--- src/rtl/risky_uart_pkg.sv ---
// Shared types and default sizes for the UART transmit arbiter.
// Optional statistics counters are enabled by defining UART_ARB_STATS_EN.
package risky_uart_pkg;

    localparam int BYTE_CYCLES_DEFAULT = 8681;
    localparam int FIFO_DEPTH_DEFAULT  = 16;

    // Which requester received the most recent push.
    typedef enum logic {
        GNT_CPU = 1'b0,
        GNT_DBG = 1'b1
    } grant_e;

    // Drain pacing states.
    typedef enum logic {
        IDLE = 1'b0,
        GAP  = 1'b1
    } drain_state_e;

endpackage

--- src/rtl/uart_tx_arbiter_if.sv ---
// Byte request handshakes from the CPU store path and the debug source.
// The producer side uses the master modport; the arbiter uses slave.
interface uart_tx_arbiter_if;

    logic       cpu_valid;
    logic [7:0] cpu_data;
    logic       cpu_ready;
    logic       dbg_valid;
    logic [7:0] dbg_data;
    logic       dbg_ready;

    modport master (
        output cpu_valid, cpu_data, dbg_valid, dbg_data,
        input  cpu_ready, dbg_ready
    );

    modport slave (
        input  cpu_valid, cpu_data, dbg_valid, dbg_data,
        output cpu_ready, dbg_ready
    );

endinterface

--- src/rtl/uart_tx_fifo.sv ---
// Single-clock byte FIFO with registered occupancy.
// Read data is presented from the head entry so the drain logic can capture
// it on the same edge it pops.
module uart_tx_fifo
    import risky_uart_pkg::*;
#(
    parameter int DEPTH = FIFO_DEPTH_DEFAULT
) (
    input  logic                     clk,
    input  logic                     rstd,
    input  logic                     push_i,
    input  logic [7:0]               push_data_i,
    input  logic                     pop_i,
    output logic [7:0]               rd_data_o,
    output logic                     full_o,
    output logic                     empty_o,
    output logic [$clog2(DEPTH):0]   level_o
);

    localparam int AW = $clog2(DEPTH);
    localparam logic [AW:0] LEVEL_FULL = (AW + 1)'(DEPTH);

    logic [7:0]    mem_q [DEPTH];
    logic [AW-1:0] wr_ptr_q, wr_ptr_d;
    logic [AW-1:0] rd_ptr_q, rd_ptr_d;
    logic [AW:0]   level_q, level_d;
    logic          push_ok, pop_ok;

    // Overflow/underflow requests are ignored rather than corrupting state.
    assign push_ok = push_i && (level_q != LEVEL_FULL);
    assign pop_ok  = pop_i  && (level_q != '0);

    // Pointer and level next-state; pointers wrap naturally at DEPTH.
    always_comb begin
        wr_ptr_d = wr_ptr_q;
        rd_ptr_d = rd_ptr_q;
        level_d  = level_q;
        if (push_ok) begin
            wr_ptr_d = wr_ptr_q + 1'b1;
        end
        if (pop_ok) begin
            rd_ptr_d = rd_ptr_q + 1'b1;
        end
        if (push_ok && !pop_ok) begin
            level_d = level_q + 1'b1;
        end else if (pop_ok && !push_ok) begin
            level_d = level_q - 1'b1;
        end
    end

    // Storage write; contents need no reset since level gates all reads.
    always_ff @(posedge clk) begin
        if (push_ok) begin
            mem_q[wr_ptr_q] <= push_data_i;
        end
    end

    // Pointer and occupancy registers.
    always_ff @(posedge clk or negedge rstd) begin
        if (!rstd) begin
            wr_ptr_q <= '0;
            rd_ptr_q <= '0;
            level_q  <= '0;
        end else begin
            wr_ptr_q <= wr_ptr_d;
            rd_ptr_q <= rd_ptr_d;
            level_q  <= level_d;
        end
    end

    assign rd_data_o = mem_q[rd_ptr_q];
    assign full_o    = (level_q == LEVEL_FULL);
    assign empty_o   = (level_q == '0);
    assign level_o   = level_q;

endmodule

--- src/rtl/uart_tx_arbiter.sv ---
// Shares one UART transmitter between the CPU store path and a debug source.
// Round-robin arbitration on ties, a byte FIFO, and a drain FSM that spaces
// write strobes exactly BYTE_CYCLES apart (the UART has no busy flag).
// Define UART_ARB_STATS_EN to add tx_count and cpu_stall_cycles outputs.
module uart_tx_arbiter
    import risky_uart_pkg::*;
#(
    parameter int DEPTH       = FIFO_DEPTH_DEFAULT,
    parameter int BYTE_CYCLES = BYTE_CYCLES_DEFAULT
) (
    input  logic                   clk,
    input  logic                   rstd,
    uart_tx_arbiter_if.slave       req_if,
    output logic                   uart_wr_o,
    output logic [7:0]             uart_dat_o,
    output logic [$clog2(DEPTH):0] fifo_level
`ifdef UART_ARB_STATS_EN
    ,
    output logic [15:0]            tx_count,
    output logic [15:0]            cpu_stall_cycles
`endif
);

    localparam int GW = $clog2(BYTE_CYCLES);
    localparam logic [GW-1:0] GAP_RELOAD = GW'(BYTE_CYCLES - 2);

    grant_e       last_grant_q, last_grant_d;
    drain_state_e state_q, state_d;
    logic [GW-1:0] gap_q, gap_d;
    logic          wr_q, wr_d;
    logic [7:0]    dat_q, dat_d;

    logic          fifo_full, fifo_empty;
    logic [7:0]    fifo_rd_data;
    logic [$clog2(DEPTH):0] level;
    logic          cpu_grant, dbg_grant;
    logic          push, pop;
    logic [7:0]    push_data;

    uart_tx_fifo #(
        .DEPTH (DEPTH)
    ) u_fifo (
        .clk         (clk),
        .rstd        (rstd),
        .push_i      (push),
        .push_data_i (push_data),
        .pop_i       (pop),
        .rd_data_o   (fifo_rd_data),
        .full_o      (fifo_full),
        .empty_o     (fifo_empty),
        .level_o     (level)
    );

    // Ready generation from registered occupancy; alternate grants on a tie.
    always_comb begin
        cpu_grant = 1'b0;
        dbg_grant = 1'b0;
        if (req_if.cpu_valid && req_if.dbg_valid) begin
            if (last_grant_q == GNT_DBG) begin
                cpu_grant = !fifo_full;
            end else begin
                dbg_grant = !fifo_full;
            end
        end else if (req_if.cpu_valid) begin
            cpu_grant = !fifo_full;
        end else if (req_if.dbg_valid) begin
            dbg_grant = !fifo_full;
        end
    end

    assign req_if.cpu_ready = cpu_grant;
    assign req_if.dbg_ready = dbg_grant;

    // Push selection and grant history, which moves only on a real push.
    always_comb begin
        push         = 1'b0;
        push_data    = req_if.cpu_data;
        last_grant_d = last_grant_q;
        if (req_if.cpu_valid && cpu_grant) begin
            push         = 1'b1;
            push_data    = req_if.cpu_data;
            last_grant_d = GNT_CPU;
        end else if (req_if.dbg_valid && dbg_grant) begin
            push         = 1'b1;
            push_data    = req_if.dbg_data;
            last_grant_d = GNT_DBG;
        end
    end

    // Drain FSM: launch a byte from IDLE, then count out the byte-time in GAP.
    always_comb begin
        state_d = state_q;
        gap_d   = gap_q;
        wr_d    = 1'b0;
        dat_d   = dat_q;
        pop     = 1'b0;
        case (state_q)
            IDLE: begin
                if (!fifo_empty) begin
                    pop     = 1'b1;
                    wr_d    = 1'b1;
                    dat_d   = fifo_rd_data;
                    gap_d   = GAP_RELOAD;
                    state_d = GAP;
                end
            end
            GAP: begin
                if (gap_q == '0) begin
                    state_d = IDLE;
                end else begin
                    gap_d = gap_q - 1'b1;
                end
            end
            default: state_d = IDLE;
        endcase
    end

    // Arbitration and drain state registers.
    always_ff @(posedge clk or negedge rstd) begin
        if (!rstd) begin
            last_grant_q <= GNT_DBG;
            state_q      <= IDLE;
            gap_q        <= '0;
            wr_q         <= 1'b0;
            dat_q        <= 8'h00;
        end else begin
            last_grant_q <= last_grant_d;
            state_q      <= state_d;
            gap_q        <= gap_d;
            wr_q         <= wr_d;
            dat_q        <= dat_d;
        end
    end

    assign uart_wr_o  = wr_q;
    assign uart_dat_o = dat_q;
    assign fifo_level = level;

`ifdef UART_ARB_STATS_EN
    logic [15:0] tx_count_q;
    logic [15:0] stall_q;

    // Strobe count (wrapping) and CPU stall cycles (saturating).
    always_ff @(posedge clk or negedge rstd) begin
        if (!rstd) begin
            tx_count_q <= 16'h0000;
            stall_q    <= 16'h0000;
        end else begin
            if (pop) begin
                tx_count_q <= tx_count_q + 16'd1;
            end
            if (req_if.cpu_valid && !cpu_grant && (stall_q != 16'hFFFF)) begin
                stall_q <= stall_q + 16'd1;
            end
        end
    end

    assign tx_count         = tx_count_q;
    assign cpu_stall_cycles = stall_q;
`endif

endmodule

--- src/flat_wrapper.sv ---
// flat-port wrapper written by rule: the top's interface ports become plain ports
module uart_tx_arbiter_flat import risky_uart_pkg::*;
#(
    parameter int DEPTH       = FIFO_DEPTH_DEFAULT,
    parameter int BYTE_CYCLES = BYTE_CYCLES_DEFAULT
)
  (clk, rstd, uart_wr_o, uart_dat_o, fifo_level, req_if_cpu_valid, req_if_cpu_data, req_if_dbg_valid, req_if_dbg_data, req_if_cpu_ready, req_if_dbg_ready);
  uart_tx_arbiter_if req_if_i ();
  input  logic clk;
  input  logic rstd;
  output logic uart_wr_o;
  output logic [7:0] uart_dat_o;
  output logic [$clog2(DEPTH):0] fifo_level;
  input wire logic [$bits(req_if_i.cpu_valid)-1:0] req_if_cpu_valid;
  input wire logic [$bits(req_if_i.cpu_data)-1:0] req_if_cpu_data;
  input wire logic [$bits(req_if_i.dbg_valid)-1:0] req_if_dbg_valid;
  input wire logic [$bits(req_if_i.dbg_data)-1:0] req_if_dbg_data;
  output wire logic [$bits(req_if_i.cpu_ready)-1:0] req_if_cpu_ready;
  output wire logic [$bits(req_if_i.dbg_ready)-1:0] req_if_dbg_ready;
  assign req_if_i.cpu_valid = req_if_cpu_valid;
  assign req_if_i.cpu_data = req_if_cpu_data;
  assign req_if_i.dbg_valid = req_if_dbg_valid;
  assign req_if_i.dbg_data = req_if_dbg_data;
  assign req_if_cpu_ready = req_if_i.cpu_ready;
  assign req_if_dbg_ready = req_if_i.dbg_ready;
  uart_tx_arbiter #(.DEPTH(DEPTH), .BYTE_CYCLES(BYTE_CYCLES)) u_core (.clk(clk), .rstd(rstd), .req_if(req_if_i), .uart_wr_o(uart_wr_o), .uart_dat_o(uart_dat_o), .fifo_level(fifo_level));
endmodule
--- config.mk ---
export PLATFORM = ihp-sg13g2
export DESIGN_NAME = uart_tx_arbiter_flat
export DESIGN_NICKNAME = d
export VERILOG_FILES = /design/src/rtl/risky_uart_pkg.sv /design/src/rtl/uart_tx_arbiter_if.sv /design/src/rtl/uart_tx_fifo.sv /design/src/rtl/uart_tx_arbiter.sv /design/src/flat_wrapper.sv
export SDC_FILE = /design/constraint.sdc
export NUM_CORES = 1
export LEC_CHECK = 0
export ABC_CLOCK_PERIOD_IN_PS = 2700
export BUFFER_PORTS_ARGS = -buffer_cell sg13g2_buf_2
export CAP_MARGIN = 20
export CORE_MARGIN = 30
export CORE_UTILIZATION = 45
export DETAILED_ROUTE_END_ITERATION = 16
export GPL_TIMING_DRIVEN = 0
export HOLD_SLACK_MARGIN = 0.03
export PLACE_DENSITY_LB_ADDON = 0.2
export SYNTH_ARGS = -nofsm -noshare
export SYNTH_HDL_FRONTEND = slang
export SYNTH_SLANG_ARGS = --single-unit
--- constraint.sdc ---
create_clock -name clk -period 2.7 [get_ports clk]
set_clock_uncertainty 0.2 [all_clocks]
set_input_delay 0.405 -clock clk [delete_from_list [all_inputs] [get_ports clk]]
set_output_delay 0.405 -clock clk [all_outputs]
set_load 0.1 [all_outputs]
# [Yosys cells after proc, flatten, opt, wreduce, memory -nomap -nowiden]
# Memory sizes are Yosys's and may differ from the RTL's. A register that Yosys moved wholly into a read port is not among the register bits.
# Index checks and enable logic that the tools add are counted.
[totals] register_bits=30 ram_bits=128 in_bits=20 out_inout_bits=16 wordCells=61 mem_count=1
[classes] n_addsub=5 n_eq_ne=4 mux=24 bitwise=2 reduce_logical=18
[mem_list] name="u_core.u_fifo.mem_q" depth=16 word_bits=8 read_ports=1 rd_clocked_by_memory_dff=1 wr=1 line_no="uart_tx_fifo.sv:23" source="logic [7:0] mem_q [DEPTH];"
[ops] operator="$mux 14" n=2
[ops] operator="$pmux 14 s2" n=1
[ops] operator="$mux 1" n=16
[ops] operator="$mux 8" n=2
[ops] operator="$logic_not 14->1" n=1
[ops] operator="$sub 14x1->14 const B" n=1
[ops] operator="$mux 5" n=2
[ops] operator="$add 4x1->4 const B" n=2
[ops] operator="$logic_and 1x1->1" n=7
[ops] operator="$add 5x1->5 const B" n=1
[ops] operator="$eq 5x5->1 const B" n=1
[ops] operator="$logic_not 5->1" n=1
[ops] operator="$ne 5x5->1 const B" n=1
[ops] operator="$reduce_bool 5->1" n=1
[ops] operator="$sub 5x1->5 const B" n=1
[ops] operator="$logic_not 1->1" n=4
[ops] operator="$ne 2x2->1 const B" n=2
[ops] operator="$reduce_and 2->1" n=2
[ops] operator="$reduce_bool 2->1" n=2
[ops] operator="$not 1->1" n=2
[ops] operator="$pmux 1 s2" n=1

# [Longest topological paths before layout]
# Gate-level depths: netlist of run 1.
[depth] depth_word=13 mapped_depth=8 depth_no_buf=4

# [Cells and area by module]
# A second synthesis of run 1 with hierarchy kept.
[unflattened] cells_unflattened=633 area_unflattened_um2=14821.5
[by_module_without_submodules] mod="uart_tx_fifo" n_inst=1 cells_per_inst=502 area_each_um2=12464.7 seq_area_each_um2=6907.4
[by_module_without_submodules] mod="uart_tx_arbiter" n_inst=1 cells_per_inst=131 area_each_um2=2356.9 seq_area_each_um2=1224.7

# [Least setup slack after synthesis of run 1]
# Ideal clock, no wire load.
[synth_timing] kind="reg2out" from="reg u_core.u_fifo.level_q[2] (netlist: u_core.u_fifo.level_o[2])" to="out req_if_cpu_ready" arrival_ns=1.727 t_required_ns=2.095 slack_ns=0.368 path_stages_with_launch=4 cell_sequence="dfrbpq_1 buf_4 nor4_2 a221oi_1"
[synth_via] elab_chain_len=4
[synth_rtl] element="start, declared" line_no="uart_tx_fifo.sv:26" source="logic [AW:0] level_q, level_d;"
[synth_rtl] element="start signal, assigned" line_no="uart_tx_fifo.sv:67" source="level_q <= level_d;"
[synth_rtl] element="$eq 5x5->1 *" line_no="uart_tx_fifo.sv:72" source="assign full_o = (level_q == LEVEL_FULL);"
[synth_rtl] element="$logic_not 1->1 *" line_no="uart_tx_arbiter.sv:60, uart_tx_arbiter.sv:65"
[synth_rtl] element="$mux 1 (on tied branches)" line_no="uart_tx_arbiter.sv:64, uart_tx_arbiter.sv:59"
[synth_rtl] element="$mux 1 *" line_no="uart_tx_arbiter.sv:58" source="if (req_if.cpu_valid && req_if.dbg_valid) begin"
[synth_rtl] element="end, declared" line_no="flat_wrapper.sv:18" source="output wire logic [$bits(req_if_i.cpu_ready)-1:0] req_if_cpu_ready;"
# Mark *: on every way between the ends. The rest lies on a longest branch, timed or not.

# [Worst setup path in the final report of run 1]
[layout_timing] from="reg u_core.u_fifo.level_q[0] (netlist: u_core.u_fifo.level_o[0])" to="mem u_core.u_fifo.mem_q[0][2]"
[layout_via] elab_chain_len=11
[layout_rtl] element="$eq 5x5->1" line_no="uart_tx_fifo.sv:72"
[layout_rtl] element="$logic_not 1->1"
[layout_rtl] element="$mux 1" line_no="uart_tx_arbiter.sv:66" source="end else if (req_if.dbg_valid) begin"
[layout_rtl] element="$mux 1" line_no="uart_tx_arbiter.sv:64" source="end else if (req_if.cpu_valid) begin"
[layout_rtl] element="$mux 1" line_no="uart_tx_arbiter.sv:58"
[layout_rtl] element="$logic_and 1x1->1" line_no="uart_tx_arbiter.sv:83" source="end else if (req_if.dbg_valid && dbg_grant) begin"
[layout_rtl] element="$mux 1" line_no="uart_tx_arbiter.sv:83"
[layout_rtl] element="$mux 1" line_no="uart_tx_arbiter.sv:79" source="if (req_if.cpu_valid && cpu_grant) begin"
[layout_rtl] element="$logic_and 1x1->1" line_no="uart_tx_fifo.sv:30" source="assign push_ok = push_i && (level_q != LEVEL_FULL);"
[layout_rtl] element="$mux 1" line_no="uart_tx_fifo.sv:53" source="if (push_ok) begin"
[layout_rtl] element="$mux 1 (not written as such)" line_no="uart_tx_fifo.sv:54" source="mem_q[wr_ptr_q] <= push_data_i;"
[layout_rtl] element="end, declared" line_no="uart_tx_fifo.sv:23"
# Several ways; a longest one is shown, not always the timed one.

==> results of run 1 <==
cell usage after synthesis:
cell | n | share of area, %
mux4_1 | 33 | 8.4
mux2_1 | 153 | 19
nand2_1 | 10 | 0.48
a221oi_1 | 9 | 0.87
nor2b_1 | 11 | 0.67
buf_1 | 16 | 0.77
a21oi_1 | 15 | 0.91
dfrbpq_1 | 166 | 54
nand3_1 | 18 | 1.1
xor2_1 | 3 | 0.29
a21o_1 | 2 | 0.17
nand2b_1 | 9 | 0.54
or2_1 | 5 | 0.30
and3_1 | 1 | 0.085
nor2_1 | 27 | 1.3
and2_1 | 3 | 0.18
inv_1 | 13 | 0.47
or4_1 | 2 | 0.19
buf_16 | 9 | 2.7
or3_1 | 1 | 0.085
o21ai_1 | 12 | 0.73
nor4_2 | 3 | 0.44
a22oi_1 | 4 | 0.29
a21oi_2 | 1 | 0.097
nor3_2 | 1 | 0.11
buf_8 | 10 | 1.6
buf_4 | 9 | 0.87
nor4_1 | 3 | 0.22
and4_1 | 4 | 0.39
nand3b_1 | 1 | 0.085
nor3_1 | 4 | 0.24
tiehi | 1 | 0.048
xnor2_1 | 7 | 0.68
buf_2 | 20 | 1.2
nand4_1 | 11 | 0.80
sequential cells by signal, indices dropped and copies added (netlist names):
signal,flops
u_core.gap_q,14
u_core.last_grant_q,1
u_core.u_fifo.level_o,5
u_core.uart_wr_o,1
u_core.state_q,1
u_core.u_fifo.wr_ptr_q,4
u_core.uart_dat_o,8
u_core.u_fifo.mem_q,128
u_core.u_fifo.rd_ptr_q,4
through the flow:
step / total power, W / utilization (%) / hold slack, ns / worst slack (ns)
after floorplan: 0.006993 / - / 0.08716 / 0.3678
after global placement: 0.007434 / 49.20 / 0.1083 / 0.9620
after detailed placement: 0.007577 / 49.99 / 0.1082 / 0.3021
after CTS: 0.01018 / 54.70 / 0.03205 / 0.2925
after global routing: 0.01053 / 54.70 / 0.04516 / 0.1599
final: 0.01014 / 54.70 / 0.05624 / 0.3355
power breakdown:
group | total (W) | internal (W) | switching (W)
sequential | 0.00525 | 0.00484 | 0.000404
clock | 0.00258 | 0.00176 | 0.000818
combinational | 0.00231 | 0.00130 | 0.00101
total | 0.0101 | 0.00791 | 0.00223
path summary, 6_finish.rpt:
path                       cells past startpoint  slack (ns)                        end
max                                           11        0.34  u_core.u_fifo.mem_q[0][2]
min                                            3        0.06        u_core.last_grant_q
max reg2reg                                   11        0.34  u_core.u_fifo.mem_q[0][2]
min reg2reg                                    1        0.12  u_core.u_fifo.mem_q[9][6]
max in group asynchronous                      4        1.27   u_core.u_fifo.level_o[3]
min in group asynchronous                      2        0.39  u_core.u_fifo.wr_ptr_q[2]
routing by layer:
metal / wire length [um] / track usage [%] / part of all wire (%)
Metal2: 15510 / 16.75 / 52
Metal3: 13200 / 10.92 / 45
Metal4: 840 / 0.1259 / 2.8
Metal5: 0 / 0 / 0
kinds of logic (layout without fill, tap and decap cells):
logic type	count (synthesis)	in the layout	share of synthesized area, %
buffers and inverters	77	204	7.620
AOI/OAI and AO/OA	43	43	3.059
xor gates and xnor gates	10	10	0.9676
DFF	166	166	54.21
muxes	186	186	26.89
other	1	128	0.04838
and+or+nand+nor	114	114	7.209
final cells by class:
class	instances	area, um^2
Fill cell	1715	14950
Buffer	64	1072
Timing Repair Buffer	72	595.1
Inverter	13	70.76
Tie cell	128	929.0
Clock inverter	6	32.66
Sequential cell	166	8132
Clock buffer	49	1504
Multi-Input combinational cell	353	5719
critical path, stage by stage, from the launching register on:
cell      delay, ns
dfrbpq_1       0.20
buf_16         0.09
buf_1          0.14
nor4_2         0.31
a221oi_1       0.14
buf_4          0.13
buf_1          0.29
mux2_1         0.22
buf_8          0.10
buf_16         0.07
buf_1          0.18
mux2_1         0.16
==> results.yml, run 1 <==
clocking:
  clock-root-buffer: "buf_8"
  numCtsBuffers: 49
  clock_latency_ns: 0.37
  post_cts_resized: 0
  clockBufferDepth: 3
  path_clk_slew_ns: 0.03
  cts_setup_buffers: 0
  ctsHoldBuffers: 1
  cts_tree: "done"
  cts_sinks: 166
  htreeDepth: 5
die:
  die_area_mm2: 0.05885
  die_h_um: 242.6
  die_x_um: 242.6
  start_util_pct: 45.45
  core.rowCount: 48
  ioPinCount: 36
  num_tap_cells: 0
  coreArea_mm2: 0.03301
yosys:
  yosys.cell_types.count: 35
  synth_cells: 597
  synth_warnings: 1
  yosysSeqAreaShare_pct: 54.21
  netlist_area_mm2: 0.01500
  avgSynthCellArea_um2: 25.13
  ys_ff_latch: 166
global_routing:
  grt_pass1_vias: 5654
  grt-ovfl-total: 0
  grt_max_degree: 17
  grt_use_total_pct: 6.796
  antenna_found_initial: 0
  grt_first_pass_wirelength_um: 44190
cells_and_area:
  nets: 867
  stdcell_count: 851
  final_common_cell: "dfrbpq_1"
  n_antenna_cell: 0
  most-common-layout-cells: "dfrbpq_1, mux2_1, tiehi"
  drive_gt1_share_pct: 16.10
  area_growth_syn_to_layout_pct: 20.36
  design_area_mm2: 0.01806
pwr:
  max-vdd-ir-drop_v: 0.009022
  powerDensity_mw_per_mm2: 561.7
  leakage_nw: 1074
critical_path:
  path_class: "reg2reg"
  cp_max_fo: 8
  start_kind: "flip-flop"
  cp-end-kind: "flip-flop"
  cp.arrival_ns: 2.41
  setup.worst_path.start: "u_core.u_fifo.level_o[0]"
  r2r_start: "u_core.u_fifo.level_o[0]"
  required_ns: 2.75
drt:
  drt-total-wl_um: 29560
  vias: 5268
  drt_iter0_markers: 270
  first_pass_iters: 4
  wire_per_inst_um: 34.73
  postRouteAntennaNets: 0
  route.detailed.drc: 0
  vias_per_cell: 6.190
placement:
  dp_cells: 795
  place.gp.congestion: 0.5074
  dp_hpwl_um: 21080
  port_buffers: 35
  post_dp_cell_area_mm2: 0.01650
timing:
  fin_tns_setup_ns: 0
  min_period_ns: 2.364
  setup_viol: 0
  slew_headroom_pct: 79.41
  period_share_pct: 87.57
  finalHoldViolCount: 0
  drv_fanout: 1
  fmax_mhz: 422.9
  slew_viol_final: 0
  rsz0062_at_grt: "no"
  worst_pin_slew_ns: 0.5163
status:
  violations: "max-fanout violations"
  status: "complete, but fails checks"
run:
  maxCapViolCount: 0
worst_hold_path:
  min-delay-path-class: "in2reg"
  min_from: "req_if_cpu_valid"
Note: power is estimated with default switching activity, not from simulation.
==> run 2, diff against run 1 <==
PLACE_DENSITY = 0.71   (was unset)
PLACE_DENSITY_LB_ADDON = unset   (was 0.2)
==> run 2 against run 1 <==
  * The run still ends with max-fanout violations unresolved
  * Register-to-register slack improved by 0.15 ns
  * Hold slack improved by 0.010 ns
  * Combinational power about the same
  * Critical path type is now reg2out
==> results.yml, run 2 (synthesized netlist as in run 1, its figures left out) <==
timing:
  rsz0062_at_grt: "no"
  period_share_pct: 89.87
  fin_tns_setup_ns: 0
  worst_hold_slack_ns: 0.06646
  setup_viol: 0
  finalWorstSetupSlack_ns: 0.2735
  drv_fanout: 1
  slew_headroom_pct: 80.36
  finalHoldViolCount: 0
  slew_viol_final: 0
  fmax_mhz: 412.1
  min_period_ns: 2.426
  worst_pin_slew_ns: 0.4926
die:
  ioPinCount: 36
  core.rowCount: 48
  die_h_um: 242.6
  die_area_mm2: 0.05885
  die_x_um: 242.6
  num_tap_cells: 0
  start_util_pct: 45.45
  coreArea_mm2: 0.03301
clocking:
  clock-root-buffer: "buf_8"
  numCtsBuffers: 49
  path_clk_slew_ns: 0.03
  cts_tree: "done"
  clockBufferDepth: 3
  htreeDepth: 5
  cts_sinks: 166
  clock_latency_ns: 0.37
drt:
  wl_metal4_um: 964
  first_pass_iters: 4
  vias: 5275
  vias_per_cell: 6.199
  postRouteAntennaNets: 0
  wl_metal2_um: 15630
  wire_per_inst_um: 34.27
  metal3WireLength_um: 12560
  drt-total-wl_um: 29160
  drt_iter0_markers: 256
  route.detailed.drc: 0
cells_and_area:
  final_util_pct: 54.68
  n_antenna_cell: 0
  area_growth_syn_to_layout_pct: 20.31
  largest_reg_flops: 128
  final_common_cell: "dfrbpq_1"
  nets: 867
  drive_gt1_share_pct: 16.22
  most-common-layout-cells: "dfrbpq_1, mux2_1, tiehi"
  top_register: "u_core.u_fifo.mem_q"
critical_path:
  start_kind: "flip-flop"
  required_ns: 2.10
  cp.arrival_ns: 1.82
  r2r_start: "u_core.u_fifo.level_o[0]"
  cp-end-kind: "output port"
  path_class: "reg2out"
  cp_max_fo: 8
  setup.worst_path.start: "u_core.u_fifo.level_o[0]"
placement:
  pre_cts_slack_ns: 0.3427
  dp_hpwl_um: 20720
  place.gp.congestion: 0.5069
  port_buffers: 35
global_routing:
  antenna_found_initial: 0
  use_metal2_pct: 17.04
  grt_max_degree: 17
  grt_use_total_pct: 6.704
  use_metal3_pct: 10.32
  grt_pass1_vias: 5662
  grt-busiest-layer: "Metal2"
  metal4_usage_pct: 0.1778
  grt_first_pass_wirelength_um: 43620
  grt-ovfl-total: 0
pwr:
  powerDensity_mw_per_mm2: 563.0
  p_total_w: 0.01016
  max-vdd-ir-drop_v: 0.005283
  leakage_nw: 1075
worst_hold_path:
  min_from: "req_if_cpu_valid"
  min-delay-path-class: "in2reg"
status:
  status: "complete, but fails checks"
  violations: "max-fanout violations"
run:
  maxCapViolCount: 0
## run 2: changes by cell type in the layout (fill, tap and decap cells not counted), sizes merged
cell         before  now
dlygate4sd3       1    0
buf             184  185
## run 2: power by group
| part | internal [W] | switching (W) |
|---|---|---|
| clock | 0.00176 | 0.000823 |
| combinational | 0.00130 | 0.00102 |
| sequential | 0.00484 | 0.000408 |
| total | 0.00791 | 0.00225 |
## run 2: cell type report
cell class	count	area, um^2
clock buffer	49	1504
clock inverter	6	32.66
timing repair buffer	72	587.9
fill	1701	14960
inverter	13	70.76
tie	128	929.0
multi-input combinational	353	5719
buffer	64	1072
sequential	166	8132
## run 2: timing repair
| item | in CTS | in global routing |
|---|---|---|
| setup buffers | 0 | 0 |
| hold buffers | 0 | 0 |
| endpoints found under the setup margin | 0 | 1 |
| gates resized for setup | 0 | 1 |
## run 2: final timing paths
kind | to | slack [ns] | cells after the start
setup / recovery | req_if_dbg_ready | 0.27 | 7
hold / removal | u_core.last_grant_q | 0.07 | 3
setup reg to reg | u_core.u_fifo.mem_q[14][5] | 0.49 | 11
hold reg to reg | u_core.u_fifo.mem_q[6][4] | 0.12 | 1
max in group asynchronous | u_core.u_fifo.wr_ptr_q[2] | 1.43 | 4
min in group asynchronous | u_core.u_fifo.level_o[4] | 0.21 | 2
## run 2: metal layers
layer	up-vias	part of all wire (%)
Metal5	-	0
Metal2	2456	54
Metal3	112	43
Metal1	2707	-
Metal4	0	3.3
## run 2: worst max-delay path: stages, from the launching register on
cell and delay [ns]:
dfrbpq_1 0.21, buf_16 0.09, buf_1 0.14, nor4_2 0.32, a221oi_1 0.15, buf_4 0.12, buf_2 0.17, buf_2 0.24
## run 2: stage by stage
stage                     instance area (um^2)  cells
after global placement                   16240    759
after CTS                                18050    851
final                                    18050    851
after detailed placement                 16510    796
after floorplan                          15920    724
after global routing                     18050    851
==> run 3, diff against run 2 <==
CORE_UTILIZATION = 55   (was 45)
PLACE_DENSITY = 0.83   (was 0.71)
==> run 3 against run 2 <==
  * The flow still finishes with violations (max-fanout violations)
  * Maximum frequency down 3.1%
  * First-iteration DRC count up 61%
  * Wire length up 1.6%
  * Die area down 14%
  * Register-to-register slack worse by 0.10 ns
  * Sequential power about the same
  * Clock-buffer cell count unchanged
  * Core utilization up 13 points
  * Sequential cell count unchanged
  * Setup slack worse by 0.077 ns
  * Total power up 0.30%
==> results.yml, run 3 (synthesized netlist as in run 1, its figures left out) <==
status:
  status: "complete, but fails checks"
  violations: "max-fanout violations"
critical_path:
  start_kind: "flip-flop"
  rr_worst_depth: 11
  path_class: "reg2out"
  crit_buf_inv: 5
  worstReg2RegEnd: "u_core.u_fifo.mem_q[2][0]"
  cp_common_cell: "buf_1"
  required_ns: 2.10
  cp-end-kind: "output port"
  crit_chain: "buf_16 > buf_1 > nor4_2 > a221oi_1 > buf_4 > buf_1 > buf_2"
  crit_family: "buffers and inverters"
  r2r_start: "u_core.u_fifo.level_o[0]"
  cp.arrival_ns: 1.90
  cp_max_fo: 8
  cp_slowest_cell: "nor4_2"
  max_stage_delay_ns: 0.32
  r2r_slack_ns: 0.39
die:
  die_x_um: 225.2
  die_h_um: 225.2
  core.rowCount: 43
  coreArea_mm2: 0.02676
  die_area_mm2: 0.05069
  start_util_pct: 56.06
  ioPinCount: 36
  num_tap_cells: 0
timing:
  period_share_pct: 92.73
  fmax_mhz: 399.4
  setup_viol: 0
  rsz0062_at_grt: "no"
  slew_viol_final: 0
  slew_headroom_pct: 80.12
  min_period_ns: 2.504
  drv_fanout: 1
  finalHoldViolCount: 0
  fin_tns_setup_ns: 0
  finalWorstSetupSlack_ns: 0.1964
  worst_pin_slew_ns: 0.4984
placement:
  pre_cts_slack_ns: 0.3473
  place.gp.congestion: 0.5066
  port_buffers: 35
  dp_hpwl_um: 20880
  dp_cells: 796
clocking:
  clock-root-buffer: "buf_8"
  ctsHoldBuffers: 1
  htreeDepth: 5
  path_clk_slew_ns: 0.03
  cts_sinks: 166
  cts_tree: "done"
  cts_setup_buffers: 0
  clockBufferDepth: 3
  numCtsBuffers: 49
  clock_latency_ns: 0.38
  post_cts_resized: 0
drt:
  wl_metal2_um: 16030
  drt-total-wl_um: 29630
  metal3WireLength_um: 12440
  first_pass_iters: 5
  drt_iter0_markers: 411
  route.detailed.drc: 0
  postRouteAntennaNets: 0
  wl_metal4_um: 1156
  vias_per_cell: 6.485
  wire_per_inst_um: 34.77
  vias: 5525
run:
  maxCapViolCount: 0
cells_and_area:
  most-common-layout-cells: "dfrbpq_1, mux2_1, tiehi"
  final_common_cell: "dfrbpq_1"
  stdcell_count: 852
  multiInputGateArea_mm2: 0.005719
  top_register: "u_core.u_fifo.mem_q"
  n_antenna_cell: 0
  nFillCells: 1148
  largest_reg_flops: 128
  seqCellArea_mm2: 0.008132
  area_growth_syn_to_layout_pct: 20.40
  drive_gt1_share_pct: 16.08
  nets: 868
global_routing:
  antenna_found_initial: 0
  grt_first_pass_wirelength_um: 44370
  grt_max_degree: 17
  grt_pass1_vias: 5670
  grt-ovfl-total: 0
  grt_use_total_pct: 7.777
pwr:
  powerDensity_mw_per_mm2: 564.2
  max-vdd-ir-drop_v: 0.005101
  leakage_nw: 697.6
  p_total_w: 0.01019
worst_hold_path:
  min_from: "req_if_cpu_valid"
  min-delay-path-class: "in2reg"
  whs_endpoint: "u_core.last_grant_q"
  hold_path_depth: 3
-- run 3: cell count changes in the layout (fill, tap and decap cells not counted), sizes merged --
cell / change
dlygate4sd3: +1
-- run 3: how the worst max path moves through the flow --
stage,start,to,cells past startpoint
CTS,u_core.u_fifo.level_o[0],req_if_dbg_ready,7
global route,u_core.u_fifo.level_o[0],req_if_dbg_ready,7
floorplan,u_core.u_fifo.level_o[2],req_if_cpu_ready,3
detailed placement,u_core.u_fifo.level_o[0],u_core.u_fifo.mem_q[2][0],11
global placement,req_if_cpu_valid,req_if_dbg_ready,4
finish,u_core.u_fifo.level_o[0],req_if_dbg_ready,7
-- run 3: tightest hold or removal path, stage by stage --
cell,delay [ns]
buf_2,0.08
nand2_1,0.04
a22oi_1,0.08
-- run 3: layout make-up --
class,count,share of cell area [%]
tie,128,5.143
timing repair buffer,73,3.335
sequential,166,45.02
multi-input combinational,353,31.66
clock buffer,49,8.327
buffer,64,5.937
inverter,13,0.3918
clock inverter,6,0.1808
-- run 3: power by group --
group / total, W / internal [W] / switching (W)
registers: 0.00526 / 0.00485 / 0.000417
logic: 0.00234 / 0.00130 / 0.00104
clock network: 0.00259 / 0.00176 / 0.000822
total: 0.0102 / 0.00791 / 0.00228
-- run 3: metrics by stage --
step / hold slack, ns / cell area (um^2) / utilization, %
floorplan: 0.08716 / 15920 / -
global placement: 0.1061 / 16240 / 60.69
detailed placement: 0.1081 / 16510 / 61.69
CTS: 0.05009 / 18060 / 67.50
global route: 0.05512 / 18060 / 67.50
finish: 0.08011 / 18060 / 67.50
-- run 3: layer usage --
layer | vias up | part of all wire, % | GRT usage, %
Metal5 | - | 0 | 0
Metal1 | 2713 | - | -
Metal3 | 208 | 42 | 11.80
Metal4 | 0 | 3.9 | 0.2464
Metal2 | 2604 | 54 | 19.95
